## config.mk

```make
export PLATFORM = asap7
export DESIGN_NAME = ste_isqrt_seq_flat
export DESIGN_NICKNAME = d
export VERILOG_FILES = /design/src/rtl/ste_isqrt_seq_if.sv /design/src/rtl/ste_isqrt_seq.sv /design/src/flat_wrapper.sv
export SDC_FILE = /design/constraint.sdc
export NUM_CORES = 1
export LEC_CHECK = 0
export ABC_AREA = 1
export BUFFER_PORTS_ARGS = -buffer_cell BUFx4_ASAP7_75t_R
export CORE_ASPECT_RATIO = 0.7
export CORE_UTILIZATION = 40
export CORNER = WC
export DETAILED_ROUTE_END_ITERATION = 6
export GPL_TIMING_DRIVEN = 0
export PLACE_DENSITY = 0.66
export SYNTH_ARGS = -nofsm -noshare
export SYNTH_HDL_FRONTEND = slang
export SYNTH_SLANG_ARGS = --single-unit
```

## constraint.sdc

```tcl
# times in ps, capacitances in fF
create_clock -name clk -period 650 [get_ports clk]
set_clock_uncertainty 5 [all_clocks]
set_input_delay 130 -clock clk [delete_from_list [all_inputs] [get_ports clk]]
set_output_delay 130 -clock clk [all_outputs]
set_load 1 [all_outputs]
```

## src/rtl/ste_isqrt_seq_if.sv

```systemverilog
// Radicand request / root result bundle between the RMS accumulator and the square-root responder.
// The master drives the request side, the slave (square-root block) drives the result side.
interface ste_isqrt_seq_if #(
   parameter int DATA_W    = 16,
   parameter int BUF_BIT_W = 8
);
   localparam int IN_W = 2*DATA_W + BUF_BIT_W;

   logic [IN_W-1:0]   din_i;
   logic              din_update_i;
   logic              clr_i;
   logic [DATA_W-1:0] dout_o;
   logic              dout_update_o;
   logic              busy_o;
   logic              overrun_o;
   logic              sat_o;

   modport master (
      output din_i, din_update_i, clr_i,
      input  dout_o, dout_update_o, busy_o, overrun_o, sat_o
   );

   modport slave (
      input  din_i, din_update_i, clr_i,
      output dout_o, dout_update_o, busy_o, overrun_o, sat_o
   );
endinterface

```

## src/rtl/ste_isqrt_seq.sv

```systemverilog
// Restoring integer square root, one root bit per clock; strobe ITER cycles after an accepted request.
// No backpressure: requests arriving while busy are dropped and flagged by a one-cycle overrun pulse.
module ste_isqrt_seq #(
   parameter int DATA_W    = 16,
   parameter int BUF_BIT_W = 8
) (
   input  logic           clk,
   input  logic           rst_n,
   ste_isqrt_seq_if.slave bus
);
   localparam int IN_W  = 2*DATA_W + BUF_BIT_W;
   localparam int ITER  = (IN_W + 1) / 2;
   localparam int RAD_W = 2*ITER;
   localparam int REM_W = ITER + 2;
   localparam int CNT_W = $clog2(ITER + 1);

   typedef enum logic {IDLE, CALC} state_t;

   state_t            state_q, state_d;
   logic [RAD_W-1:0]  rad_q, rad_d;
   logic [REM_W-1:0]  rem_q, rem_d;
   logic [ITER-1:0]   root_q, root_d;
   logic [CNT_W-1:0]  cnt_q, cnt_d;
   logic [DATA_W-1:0] dout_q, dout_d;
   logic              dout_update_q, dout_update_d;
   logic              busy_q, busy_d;
   logic              overrun_q, overrun_d;
   logic              sat_q, sat_d;

   logic [REM_W-1:0]  rem_shift;
   logic [REM_W-1:0]  trial;
   logic [REM_W-1:0]  rem_diff;
   logic [ITER-1:0]   root_next;
   logic              take;
   logic              root_sat;

   // The remainder never exceeds 2*root, so dropping the top bits of the shift loses nothing.
   always_comb begin
      rem_shift = REM_W'({rem_q, rad_q[RAD_W-1 -: 2]});
      trial     = {root_q, 2'b01};
      rem_diff  = rem_shift - trial;
      take      = (rem_shift >= trial);
      root_next = ITER'({root_q, take});
      root_sat  = |root_next[ITER-1:DATA_W];
   end

   always_comb begin
      state_d       = state_q;
      rad_d         = rad_q;
      rem_d         = rem_q;
      root_d        = root_q;
      cnt_d         = cnt_q;
      dout_d        = dout_q;
      dout_update_d = 1'b0;
      busy_d        = busy_q;
      overrun_d     = 1'b0;
      sat_d         = sat_q;

      if (bus.clr_i) begin
         state_d = IDLE;
         rad_d   = '0;
         rem_d   = '0;
         root_d  = '0;
         cnt_d   = '0;
         dout_d  = '0;
         busy_d  = 1'b0;
         sat_d   = 1'b0;
      end else begin
         case (state_q)
            IDLE: begin
               if (bus.din_update_i) begin
                  rad_d   = RAD_W'(bus.din_i);
                  rem_d   = '0;
                  root_d  = '0;
                  cnt_d   = CNT_W'(ITER);
                  busy_d  = 1'b1;
                  state_d = CALC;
               end
            end
            CALC: begin
               overrun_d = bus.din_update_i;
               rad_d     = {rad_q[RAD_W-3:0], 2'b00};
               rem_d     = take ? rem_diff : rem_shift;
               root_d    = root_next;
               cnt_d     = cnt_q - CNT_W'(1);
               if (cnt_q == CNT_W'(1)) begin
                  dout_d        = root_sat ? {DATA_W{1'b1}} : root_next[DATA_W-1:0];
                  sat_d         = root_sat;
                  dout_update_d = 1'b1;
                  busy_d        = 1'b0;
                  state_d       = IDLE;
               end
            end
            default: state_d = IDLE;
         endcase
      end
   end

   always_ff @(posedge clk or negedge rst_n) begin
      if (!rst_n) begin
         state_q       <= IDLE;
         rad_q         <= '0;
         rem_q         <= '0;
         root_q        <= '0;
         cnt_q         <= '0;
         dout_q        <= '0;
         dout_update_q <= 1'b0;
         busy_q        <= 1'b0;
         overrun_q     <= 1'b0;
         sat_q         <= 1'b0;
      end else begin
         state_q       <= state_d;
         rad_q         <= rad_d;
         rem_q         <= rem_d;
         root_q        <= root_d;
         cnt_q         <= cnt_d;
         dout_q        <= dout_d;
         dout_update_q <= dout_update_d;
         busy_q        <= busy_d;
         overrun_q     <= overrun_d;
         sat_q         <= sat_d;
      end
   end

   assign bus.dout_o        = dout_q;
   assign bus.dout_update_o = dout_update_q;
   assign bus.busy_o        = busy_q;
   assign bus.overrun_o     = overrun_q;
   assign bus.sat_o         = sat_q;

endmodule

```

## src/flat_wrapper.sv

```systemverilog
// flat-port wrapper written by rule: the top's interface ports become plain ports
module ste_isqrt_seq_flat 
#(
   parameter int DATA_W    = 16,
   parameter int BUF_BIT_W = 8
)
  (clk, rst_n, bus_din_i, bus_din_update_i, bus_clr_i, bus_dout_o, bus_dout_update_o, bus_busy_o, bus_overrun_o, bus_sat_o);
  ste_isqrt_seq_if #(.DATA_W(DATA_W), .BUF_BIT_W(BUF_BIT_W)) bus_i ();
  input  logic clk;
  input  logic rst_n;
  input wire logic [$bits(bus_i.din_i)-1:0] bus_din_i;
  input wire logic [$bits(bus_i.din_update_i)-1:0] bus_din_update_i;
  input wire logic [$bits(bus_i.clr_i)-1:0] bus_clr_i;
  output wire logic [$bits(bus_i.dout_o)-1:0] bus_dout_o;
  output wire logic [$bits(bus_i.dout_update_o)-1:0] bus_dout_update_o;
  output wire logic [$bits(bus_i.busy_o)-1:0] bus_busy_o;
  output wire logic [$bits(bus_i.overrun_o)-1:0] bus_overrun_o;
  output wire logic [$bits(bus_i.sat_o)-1:0] bus_sat_o;
  assign bus_i.din_i = bus_din_i;
  assign bus_i.din_update_i = bus_din_update_i;
  assign bus_i.clr_i = bus_clr_i;
  assign bus_dout_o = bus_i.dout_o;
  assign bus_dout_update_o = bus_i.dout_update_o;
  assign bus_busy_o = bus_i.busy_o;
  assign bus_overrun_o = bus_i.overrun_o;
  assign bus_sat_o = bus_i.sat_o;
  ste_isqrt_seq #(.DATA_W(DATA_W), .BUF_BIT_W(BUF_BIT_W)) u_core (.clk(clk), .rst_n(rst_n), .bus(bus_i));
endmodule
```

## Yosys cells after proc, flatten, opt, wreduce, memory -nomap -nowiden

Index checks and enable logic that the tools add are counted.

- Add/subtract/negate cells: 2
- Multiply operators: 0
- Divide/modulo/power cells: 0
- $lt $le $gt $ge: 1
- Eq/ne operators: 3
- Shifts and indexed selects: 0
- Multiplexer cells: 33
- Bitwise gates (word level): 1
- Reduce and logical (&&, ||, !) cells: 5

Operators with widths:

| kind | number |
|---|---|
| $mux W20 | 5 |
| $mux W40 | 2 |
| $pmux W20 S2 | 2 |
| $pmux W40 S2 | 1 |
| $mux W16 | 4 |
| $ge A22 B22 Y1 | 1 |
| $sub A20 B20 Y20 | 1 |
| $mux W1 | 14 |
| $mux W5 | 2 |
| $pmux W5 S2 | 1 |
| $ne A3 B3 Y1 const B | 2 |
| $eq A5 B1 Y1 const B | 1 |
| $sub A5 B1 Y5 const B | 1 |
| $pmux W1 S2 | 2 |
| $reduce_and A2 Y1 | 2 |
| $reduce_bool A2 Y1 | 2 |
| $reduce_or A4 Y1 | 1 |
| $not A1 Y1 | 1 |

- Register bits after elaboration: 106
- Latch bits: 0
- Memory bits (writable): 0
- Memory bits (read-only): 0
- Output and inout port bits: 20
- Logic and storage cells: 55
- Memories kept: 0

## Longest topological paths before layout

Gate-level depths: netlist of the first run.

- Depth after elaboration: 5
- Mapped depth: 12
- Mapped depth without buffers: 11

## Worst setup path after synthesis of the first run

No wires, ideal clock.

- Path type: flip-flop to flip-flop
- Start point: reg u_core.rem_q[0]
- End point: reg u_core.rem_q[13]
- Setup time: 37.1 ps
- Arrival time: 462.1 ps
- Data required time: 607.9 ps
- Slack: 145.8 ps
- Cell stages (with the launch flop): 10
- Period minus slack after synthesis: 504.2 ps
- Path through: DFFASRHQNx1 > INVx1 > FAx1 > INVx1 > AOI21x1 > OAI21x1 > AOI21x1 > XOR2x2 > NOR2x1 > OAI21x1

- Longest elaborated chain between the ends: 4

Ends and longest elaborated chain:

| item | line | text |
|---|---|---|
| start: declaration | ste_isqrt_seq.sv:21 | `logic [REM_W-1:0] rem_q, rem_d;` |
| start signal: assignment | ste_isqrt_seq.sv:114 | `rem_q <= rem_d;` |
| $sub A20 B20 Y20 / $ge A22 B22 Y1 (equally long branches) | ste_isqrt_seq.sv:41, ste_isqrt_seq.sv:42 |  |
| $mux W20 (*) | ste_isqrt_seq.sv:83 | `rem_d = take ? rem_diff : rem_shift;` |
| $pmux W20 S2 (*) | ste_isqrt_seq.sv:69 | `case (state_q)` |
| $mux W20 (*) | ste_isqrt_seq.sv:59 | `if (bus.clr_i) begin` |

Mark *: on every way between the ends. The rest lies on a longest branch, timed or not.
A chain may end at the register's enable or synchronous reset.

## Final worst setup path of the first run

Ends and elaborated chain as after synthesis.

==> out/metrics.csv, run 1 <==
metric,value,unit
Die X,20.8,µm
total setup buffers inserted after CTS,0,
Placer Congestion,0.572,
gr usage total,0.0822,
Fin Setup TNS,0,ps
RR Startpoint,u_core.rem_q[0]$_DFFE_PN0P_,
R2R Setup Slk,96,ps
Yosys reg bits,106,
Reg2Reg Capture Point,u_core.rem_q[13]$_DFFE_PN0P_,
Setup crit start kind,flop,
1st-iter DRT viols,152,
Vias,6957,
antenna cells,0,
CTS buffer count,9,
syn_area_per_cell,0.135,µm²
sequential power share,0.174,
CTS Sinks,106,
"most common cell after layout, fill and taps aside",INVx1,
"Top FF cell, synth",DFFASRHQNx1,
Critical-path top delay cell,DFFASRHQNx1,
hold slack,16.5,ps
final WL,2070,µm
cts hold-fix bufs,0,
Crit Path Category,flop to flop,
CTS tree,built,
combinational share of power,0.700,
drt wl/cell,2.06,µm
number of H-tree levels,3,
CP Cell Sequence,INVx1 > FAx1 > INVx1 > AOI21x1 > OAI21x1 > AOI21x1 > XOR2x2 > NOR2x1 > OAI21x1,
clk slew on worst S/H paths,49,ps
Core Area,242,µm²
CTS Buffer Depth,2,
cell internal pwr,0.363,mW
Final Critical Period,554,ps
Synth top area share,0.408,
"Clk Latency, worst-skew pair",104,ps
slew margin rel.,0.583,
RSZ-0062 raised after global routing,no,
gr ovfl total,0,
die span in y,15.1,µm
DRT antenna net count,0,
post-route clock period utilization,0.853,
worst hold-check path type,primary input to asynchronous set/reset pin,
dpl hpwl,1600,µm
DP Cell Count,992,
vias in the first global route,6165,
most frequent cells in the layout,"INVx1 (142), DFFASRHQNx1 (106), TIEHIx1 (106), BUFx4 (70)",
nets,952,
Worst Setup End Kind,flop,
total power,0.729,mW
Post-Syn Instances,727,
"non-filler cells, final",1008,
fmax,1.80,GHz
Avg Vias per Cell,6.90,
CP Max Fanout,5,
largest net degree at the start of global routing,48,
die area,314,µm²
final hold viol count,0,
maximum VDD drop,3.10,mV
DR pass1 iterations,4,
Ports,64,
Worst Path Buf+Inv,2,
asr flop ratio synth,1.00,
Least-Margin Pin Slew,134,ps
Setup WS pre-CTS,102,ps
final instance area,115,µm²
Placed Instance Area,113,µm²
cell taking the most area after synthesis,DFFASRHQNx1,
post-CTS resize count,0,
"Arr. time, crit path",624,ps
Synth Cell Area,98.4,µm²
Leakage,1220,nW
Pwr Density,6310,nW/µm²
Clk pwr share,0.126,
critical path depth,9,
Area contributors post-synth,"DFFASRHQNx1 (41%), OAI21x1 (7.0%), INVx1 (6.3%)",
Ys Warns,1,
max-cap violations,0,
first-pass GRT wire length,3260,µm
final cell utilization of the core,0.477,
CTS root buffer,BUFx4,
share of cells above drive strength 1,0.243,
sw frac,0.500,
# setup viols final,0,
sw power,0.364,mW
Top Family by Delay on Critical Path,compound AO/OA/AOI/OAI gates,
std cell rows,48,
run status,completed,
Worst EP required,720,ps
DRC violations left,0,
Yosys cell types,36,
I/O Buffers,62,
R2R cell count,9,
area grow syn2layout,17.2,%
setup ws final,95.7,ps
Initial Util,0.407,
Max Transition Viols Final,0,
max incr delay on CP,119,ps
sequential share of the synthesized area,0.408,
power by group through the flow:
stage               clock network, mW  logic, mW  registers, mW
floorplan                           0      0.449          0.128
global placement                    0      0.506          0.130
detailed placement                  0      0.509          0.130
CTS                            0.0935      0.510          0.127
global route                   0.0974      0.535          0.128
finish                         0.0916      0.510          0.127
area by class of cell:
type	count	area [µm²]
Tap cell	96	2.80
Buffer	56	4.48
Inverter	142	6.21
Sequential cell	106	40.2
Timing Repair Buffer	64	7.22
Clock buffer	12	1.47
Tie cell	106	4.64
Clock inverter	4	0.875
Multi-Input combinational cell	422	47.5
Fill cell	1242	127
routing by layer:
metal,GRT usage,vias to the layer above,routed length [µm],part of all wire
M1,-,2608,-,-
M6,0,0,0,0
M2,0.231,3941,995,0.48
M5,0.0147,0,42,0.020
M3,0.135,364,856,0.41
M4,0.0260,44,180,0.087
M7,0,-,0,0
cells in the mapped netlist (2+ instances only):
master,count
AND2x2,16
AND2x4,4
AND3x1,5
AO21x1,59
AO221x1,2
AO22x1,38
AO32x1,23
AOI21x1,36
AOI22x1,2
BUFx2,51
BUFx6f,2
DFFASRHQNx1,106
INVx1,142
NAND2x1,49
NAND2x2,7
NAND3x1,5
NOR2x1,37
NOR2x2,5
NOR3x1,3
OA21x2,18
OAI21x1,59
OAI22x1,10
OR3x1,3
XNOR2x2,9
XOR2x2,25
state kept, by name (all words and copies together) (netlist names):
| signal | flops |
|---|---|
| u_core.rem_q | 20 |
| u_core.bus.sat_o | 1 |
| u_core.state_q | 1 |
| u_core.rad_q | 40 |
| u_core.bus.dout_update_o | 1 |
| u_core.bus.overrun_o | 1 |
| u_core.bus.dout_o | 16 |
| u_core.cnt_q | 5 |
| u_core.bus.busy_o | 1 |
| u_core.root_q | 20 |
worst register-to-register path: stages, from the launching register on:
cell and delay [ps]:
DFFASRHQNx1 119, INVx1 67, FAx1 76, INVx1 56
AOI21x1 37, OAI21x1 51, AOI21x1 27, XOR2x2 54
NOR2x1 16, OAI21x1 19
cell families (layout without fill, tap and decap cells):
kind of cell	after synthesis	in the layout	share of synthesized area
AND/OR/NAND/NOR	136	136	0.137
buffers and inverters	198	278	0.109
flip-flops	106	106	0.408
AO/OA/AOI/OAI	249	249	0.286
adder cells (fa/ha/maj)	2	2	0.00341
other	1	106	0.000444
XOR/XNOR	35	35	0.0572
worst max path at each step:
stage                                     start  slack [ps]                            to
floorplan           u_core.rem_q[0]$_DFFE_PN0P_         146  u_core.rem_q[13]$_DFFE_PN0P_
global placement    u_core.rem_q[0]$_DFFE_PN0P_         104  u_core.rem_q[13]$_DFFE_PN0P_
detailed placement  u_core.rem_q[0]$_DFFE_PN0P_         102  u_core.rem_q[13]$_DFFE_PN0P_
CTS                 u_core.rem_q[0]$_DFFE_PN0P_          95  u_core.rem_q[13]$_DFFE_PN0P_
global route        u_core.rem_q[0]$_DFFE_PN0P_          69  u_core.rem_q[13]$_DFFE_PN0P_
finish              u_core.rem_q[0]$_DFFE_PN0P_          96  u_core.rem_q[13]$_DFFE_PN0P_
(Power assumes the default switching activity.)
==> run 2, diff against run 1 <==
--- a/config.mk
+++ b/config.mk
@@ -6,13 +6,13 @@
 export NUM_CORES = 1
 export LEC_CHECK = 0
 export ABC_AREA = 1
-export BUFFER_PORTS_ARGS = -buffer_cell BUFx4_ASAP7_75t_R
 export CORE_ASPECT_RATIO = 0.7
 export CORE_UTILIZATION = 40
 export CORNER = WC
 export DETAILED_ROUTE_END_ITERATION = 6
+export DONT_BUFFER_PORTS = 1
 export GPL_TIMING_DRIVEN = 0
-export PLACE_DENSITY = 0.66
+export PLACE_DENSITY = 0.64
 export SYNTH_ARGS = -nofsm -noshare
 export SYNTH_HDL_FRONTEND = slang
 export SYNTH_SLANG_ARGS = --single-unit
==> run 2 against run 1 <==
Effect of this change:
- flip-flop and latch count unchanged
- critical path depth is the same
- sequential share of layout area increased by 2.5 points
- clock-buffer cell count fell by 2
- combinational power is 2% lower
- power down 2.3%
- setup slack better by 1.1 ps
- wire length shrank 2.7%
- final cell count fell by 6.3%
- final area fell by 6.7%
- maximum frequency is 0.19% higher
- critical path type unchanged
- critical endpoint unchanged
- highest routed layer unchanged
==> out/metrics.csv, run 2 (synthesized netlist as in run 1, its figures left out) <==
metric,value,unit,change
Fin Setup TNS,0,ps,unchanged
Die X,20.8,µm,unchanged
Critical Path Source,u_core.rem_q[0]$_DFFE_PN0P_,,unchanged
Worst EP required,717,ps,was 720 ps
Hold Path Stages,1,,
Critical-path top delay cell,DFFASRHQNx1,,unchanged
Core Area,242,µm²,unchanged
R2R cell count,9,,unchanged
R2R Setup Slk,97,ps,was 96 ps
grt M3 use,0.129,,was 0.135
global route hottest layer,M2,,unchanged
final instance area,108,µm²,was 115 µm²
Avg Vias per Cell,6.98,,was 6.90
"Arr. time, crit path",620,ps,was 624 ps
std cell rows,48,,unchanged
Final Critical Period,553,ps,was 554 ps
post-route clock period utilization,0.851,,was 0.853
GR Layer Usage M2,0.222,,was 0.231
Worst Setup End Kind,flop,,unchanged
share of cells above drive strength 1,0.186,,was 0.243
setup ws final,96.7,ps,was 95.7 ps
antenna cells,0,,unchanged
gr usage total,0.0808,,was 0.0822
fillers,1234,,was 1242
Setup WS pre-CTS,102,ps,about the same
hold path start,bus_din_update_i,,
area grow syn2layout,9.40,%,was 17.2%
I/O Buffers,0,,was 62
CTS Buffer Depth,2,,unchanged
Vias,6593,,was 6957
Crit Path Category,flop to flop,,unchanged
CTS Sinks,106,,unchanged
die span in y,15.1,µm,unchanged
die area,314,µm²,unchanged
maximum VDD drop,3.10,mV,about the same
CP Max Fanout,5,,unchanged
largest net degree at the start of global routing,107,,was 48
worst hold-check path type,primary input to flop,,was primary input to asynchronous set/reset pin
DR pass1 iterations,4,,unchanged
Placer Congestion,0.558,,was 0.572
Largest Register,u_core.rad_q,,unchanged
Leakage,1050,nW,was 1220 nW
Ports,64,,unchanged
vias in the first global route,5843,,was 6165
Setup crit start kind,flop,,unchanged
final hold viol count,0,,unchanged
GR Layer Usage M4,0.0285,,was 0.0260
drt wl/cell,2.14,µm,was 2.06 µm
DRT antenna net count,0,,unchanged
number of H-tree levels,3,,unchanged
CTS buffer count,9,,unchanged
most frequent cells in the layout,"INVx1 (142), DFFASRHQNx1 (106), TIEHIx1 (106), AO21x1 (59), OAI21x1 (59)",,"was INVx1 (142), DFFASRHQNx1 (106), TIEHIx1 (106), BUFx4 (70)"
gr ovfl total,0,,unchanged
Pwr Density,6610,nW/µm²,was 6310 nW/µm²
Reg2Reg Capture Point,u_core.rem_q[13]$_DFFE_PN0P_,,unchanged
DP Cell Count,928,,was 992
dpl hpwl,1560,µm,was 1600 µm
Largest register FFs,40,,unchanged
Initial Util,0.407,,unchanged
biggest regs,"u_core.rad_q x40, u_core.rem_q x20, u_core.root_q x20",,unchanged
final WL,2020,µm,was 2070 µm
nets,889,,was 952
# setup viols final,0,,unchanged
Max Transition Viols Final,0,,unchanged
"Clk Latency, worst-skew pair",102,ps,was 104 ps
Hold EP,u_core.bus.overrun_o$_DFF_PN0_,,
M2 WL,960,µm,was 995 µm
max-cap violations,0,,unchanged
Placed Instance Area,106,µm²,was 113 µm²
first-pass GRT wire length,3170,µm,was 3260 µm
1st-iter DRT viols,167,,was 152
CTS root buffer,BUFx4,,unchanged
M3 wire len,799,µm,was 856 µm
Least-Margin Pin Slew,241,ps,was 134 ps
"non-filler cells, final",944,,was 1008
RR Startpoint,u_core.rem_q[0]$_DFFE_PN0P_,,unchanged
RSZ-0062 raised after global routing,no,,unchanged
max incr delay on CP,119,ps,about the same
clk slew on worst S/H paths,49,ps,about the same
run status,completed,,unchanged
M4 wire len,189,µm,was 180 µm
total power,0.712,mW,was 0.729 mW
fmax,1.81,GHz,was 1.80 GHz
CTS tree,built,,unchanged
DRC violations left,0,,unchanged
CP Cell Sequence,INVx1 > FAx1 > INVx1 > AOI21x1 > OAI21x1 > AOI21x1 > XOR2x2 > NOR2x1 > OAI21x1,,unchanged
"most common cell after layout, fill and taps aside",INVx1,,unchanged
slew margin rel.,0.246,,was 0.583
==> run 2: cell count changes in the layout (fill, tap and decap cells not counted), sizes merged <==
cell	before	now
INV	144	147
BUF	132	67
CKINVDC	2	0
==> run 2: report_power, final <==
part / leakage [nW] / total, mW / internal (mW) / switching (mW)
Sequential: 202 / 0.127 / 0.114 / 0.0128
Combinational: 821 / 0.502 / 0.207 / 0.294
Clock: 29.3 / 0.0833 / 0.0294 / 0.0538
Total: 1050 / 0.712 / 0.350 / 0.361
==> run 2: worst max-delay path, delay by kind of cell (launching register included) <==
kind	cells	cell delay, ps
AND/OR/NAND/NOR	1	15
XOR/XNOR	1	53
adder cells (fa/ha/maj)	1	76
flip-flops	1	119
buffers and inverters	2	121
AO/OA/AOI/OAI	4	131
==> run 2: what timing repair did <==
action	in CTS	in global routing
setup buffers	0	0
endpoints found under the hold margin	106	0
hold buffers	1	0
==> run 2: worst max-delay path by stage <==
stage | to | slack [ps]
5_1_grt | u_core.rem_q[13]$_DFFE_PN0P_ | 76
2_1_floorplan | u_core.rem_q[13]$_DFFE_PN0P_ | 146
4_1_cts | u_core.rem_q[13]$_DFFE_PN0P_ | 97
3_3_place_gp | u_core.rem_q[13]$_DFFE_PN0P_ | 103
3_5_place_dp | u_core.rem_q[13]$_DFFE_PN0P_ | 102
6_report | u_core.rem_q[13]$_DFFE_PN0P_ | 97
==> run 2: routing by layer <==
| layer | share of wire | vias to the layer above |
|---|---|---|
| M2 | 0.48 | 3731 |
| M3 | 0.40 | 334 |
| M6 | 0 | 0 |
| M1 | - | 2481 |
| M7 | 0 | - |
| M5 | 0.034 | 0 |
| M4 | 0.094 | 47 |
==> run 2: metrics by stage <==
step	utilization	hold slack, ps
final	0.445	18.3
after global routing	0.445	9.82
after CTS	0.445	15.1
after detailed placement	0.437	88.3
after global placement	0.437	87.3
after floorplan	-	82.7
==> run 2: area by class of cell <==
class                           instances  area (µm²)  area share
Multi-Input combinational cell        422        47.5       0.441
Sequential cell                       106        40.2       0.373
Tie cell                              106        4.64      0.0430
Tap cell                               96        2.80      0.0260
Inverter                              142        6.21      0.0577
Buffer                                 56        4.48      0.0416
Clock inverter                          5       0.569     0.00528
Timing Repair Buffer                    1       0.175     0.00162
Clock buffer                           10        1.12      0.0104
==> run 3, diff against run 2 <==
--- a/config.mk
+++ b/config.mk
@@ -13,6 +13,7 @@
 export DONT_BUFFER_PORTS = 1
 export GPL_TIMING_DRIVEN = 0
 export PLACE_DENSITY = 0.64
+export REMOVE_ABC_BUFFERS = 1
 export SYNTH_ARGS = -nofsm -noshare
 export SYNTH_HDL_FRONTEND = slang
 export SYNTH_SLANG_ARGS = --single-unit
==> run 3 against run 2 <==
Effect of this change:
- first-iteration DRC count down 23%
- clock power up 4.2%
- sequential share of layout area up 0.60 points
- clock-buffer cell count up 1
- critical path depth unchanged
- via count down 2.1%
- critical path type unchanged
- largest power group unchanged
==> out/metrics.csv, run 3 (synthesized netlist as in run 1, its figures left out) <==
metric,value,unit,change
Reg2Reg Capture Point,u_core.rem_q[0]$_DFFE_PN0P_,,was u_core.rem_q[13]$_DFFE_PN0P_
Largest register FFs,40,,unchanged
share of cells above drive strength 1,0.148,,was 0.186
final hold viol count,0,,unchanged
number of H-tree levels,3,,unchanged
std cell rows,48,,unchanged
"most common cell after layout, fill and taps aside",INVx1,,unchanged
total setup buffers inserted after CTS,0,,unchanged
Setup crit start kind,flop,,unchanged
DRC violations left,0,,unchanged
largest net degree at the start of global routing,107,,unchanged
1st-iter DRT viols,128,,was 167
max-cap violations,0,,unchanged
first-pass GRT wire length,3010,µm,was 3170 µm
Vias,6452,,was 6593
die span in y,15.1,µm,unchanged
most frequent cells in the layout,"INVx1 (142), DFFASRHQNx1 (106), TIEHIx1 (106), AO21x1 (59), OAI21x1 (59)",,unchanged
Avg Vias per Cell,7.12,,was 6.98
CTS tree,built,,unchanged
Hold Path Stages,1,,unchanged
Placed Instance Area,104,µm²,was 106 µm²
Ports,64,,unchanged
"Clk Latency, worst-skew pair",102,ps,about the same
gr ovfl total,0,,unchanged
Hold EP,u_core.bus.overrun_o$_DFF_PN0_,,unchanged
post-route clock period utilization,0.931,,was 0.851
die area,314,µm²,unchanged
area grow syn2layout,7.67,%,was 9.40%
antenna cells,0,,unchanged
vias in the first global route,5877,,was 5843
dpl hpwl,1370,µm,was 1560 µm
Worst Setup End Kind,flop,,unchanged
final instance area,106,µm²,was 108 µm²
CTS Buffer Depth,2,,unchanged
clk slew on worst S/H paths,49,ps,about the same
worst hold-check path type,primary input to flop,,unchanged
Worst EP required,717,ps,about the same
slew margin rel.,0.193,,was 0.246
CTS buffer count,9,,unchanged
fillers,1235,,was 1234
Crit Path Category,flop to flop,,unchanged
Leakage,1030,nW,was 1050 nW
final WL,1880,µm,was 2020 µm
"Arr. time, crit path",672,ps,was 620 ps
RR Startpoint,u_core.rem_q[1]$_DFFE_PN0P_,,was u_core.rem_q[0]$_DFFE_PN0P_
Final Critical Period,605,ps,was 553 ps
total power,0.812,mW,was 0.712 mW
R2R Setup Slk,45,ps,was 97 ps
Largest Register,u_core.rad_q,,unchanged
biggest regs,"u_core.rad_q x40, u_core.rem_q x20, u_core.root_q x20",,unchanged
run status,completed,,unchanged
# setup viols final,0,,unchanged
DR pass1 iterations,3,,was 4
DRT antenna net count,0,,unchanged
Least-Margin Pin Slew,258,ps,was 241 ps
nets,850,,was 889
RSZ-0062 raised after global routing,no,,unchanged
maximum VDD drop,3.71,mV,was 3.10 mV
Max Transition Viols Final,0,,unchanged
fmax,1.65,GHz,was 1.81 GHz
gr usage total,0.0753,,was 0.0808
CP Max Fanout,32,,was 5
Setup WS pre-CTS,41.6,ps,was 102 ps
drt wl/cell,2.08,µm,was 2.14 µm
I/O Buffers,0,,unchanged
cts hold-fix bufs,1,,unchanged
hold path start,bus_din_update_i,,unchanged
Initial Util,0.407,,unchanged
CTS root buffer,BUFx4,,unchanged
R2R cell count,9,,unchanged
Die X,20.8,µm,unchanged
CTS Sinks,106,,unchanged
Pwr Density,7660,nW/µm²,was 6610 nW/µm²
Core Area,242,µm²,unchanged
Placer Congestion,0.566,,was 0.558
setup ws final,44.5,ps,was 96.7 ps
## run 3: cell count changes in the layout (fill, tap and decap cells not counted), sizes merged
| cell | change |
|---|---|
| INV | -1 |
| BUF | -38 |
| CKINVDC | +1 |
## run 3: power breakdown
part / switching, mW / internal, mW / total, mW
clock: 0.0546 / 0.0322 / 0.0868
sequential: 0.0159 / 0.120 / 0.136
combinational: 0.358 / 0.230 / 0.589
## run 3: worst max-delay path, stage by stage, from the launching register on
cell and delay [ps]:
DFFASRHQNx1 125, INVx1 65, NOR2x1 40, INVx1 26
OAI21x1 21, OAI21x1 34, NAND3x1 36, NAND2x2 130
XOR2x2 73, OAI21x1 18
## run 3: worst max path at each step
stage	slack (ps)	from	endpoint	depth (start not counted)
after floorplan	-89	bus_din_update_i	u_core.rad_q[38]$_DFFE_PN0P_	5
after global placement	-319	bus_din_update_i	u_core.rad_q[38]$_DFFE_PN0P_	5
after detailed placement	42	bus_din_update_i	u_core.rad_q[39]$_DFFE_PN0P_	6
after CTS	40	u_core.rem_q[1]$_DFFE_PN0P_	u_core.rem_q[0]$_DFFE_PN0P_	9
after global routing	13	u_core.rem_q[1]$_DFFE_PN0P_	u_core.rem_q[0]$_DFFE_PN0P_	9
final	45	u_core.rem_q[1]$_DFFE_PN0P_	u_core.rem_q[0]$_DFFE_PN0P_	9
## run 3: routing by layer
metal	vias up	track usage	wire length (µm)
M5	0	0.0224	79
M7	-	0	0
M1	2405	-	-
M3	326	0.131	821
M2	3656	0.195	817
M6	0	0	0
M4	65	0.0224	164
## run 3: layout make-up
type | count | area (µm²) | share of cell area
clock buffer | 11 | 1.27 | 0.0120
clock inverter | 5 | 0.714 | 0.00674
inverter | 142 | 6.21 | 0.0586
multi-input combinational | 422 | 47.5 | 0.448
sequential | 106 | 40.2 | 0.379
tap | 96 | 2.80 | 0.0264
tie | 106 | 4.64 | 0.0437
timing repair buffer | 18 | 2.65 | 0.0250
## run 3: metrics by stage
stage	hold slack, ps	std cells	setup TNS, ps	utilization
after detailed placement	87.1	889	0	0.429
after CTS	12.7	906	0	0.438
after global routing	7.68	906	0	0.438
after floorplan	82.7	776	-1909	-
after global placement	85.9	872	-16271	0.419
final	18.2	906	0	0.438
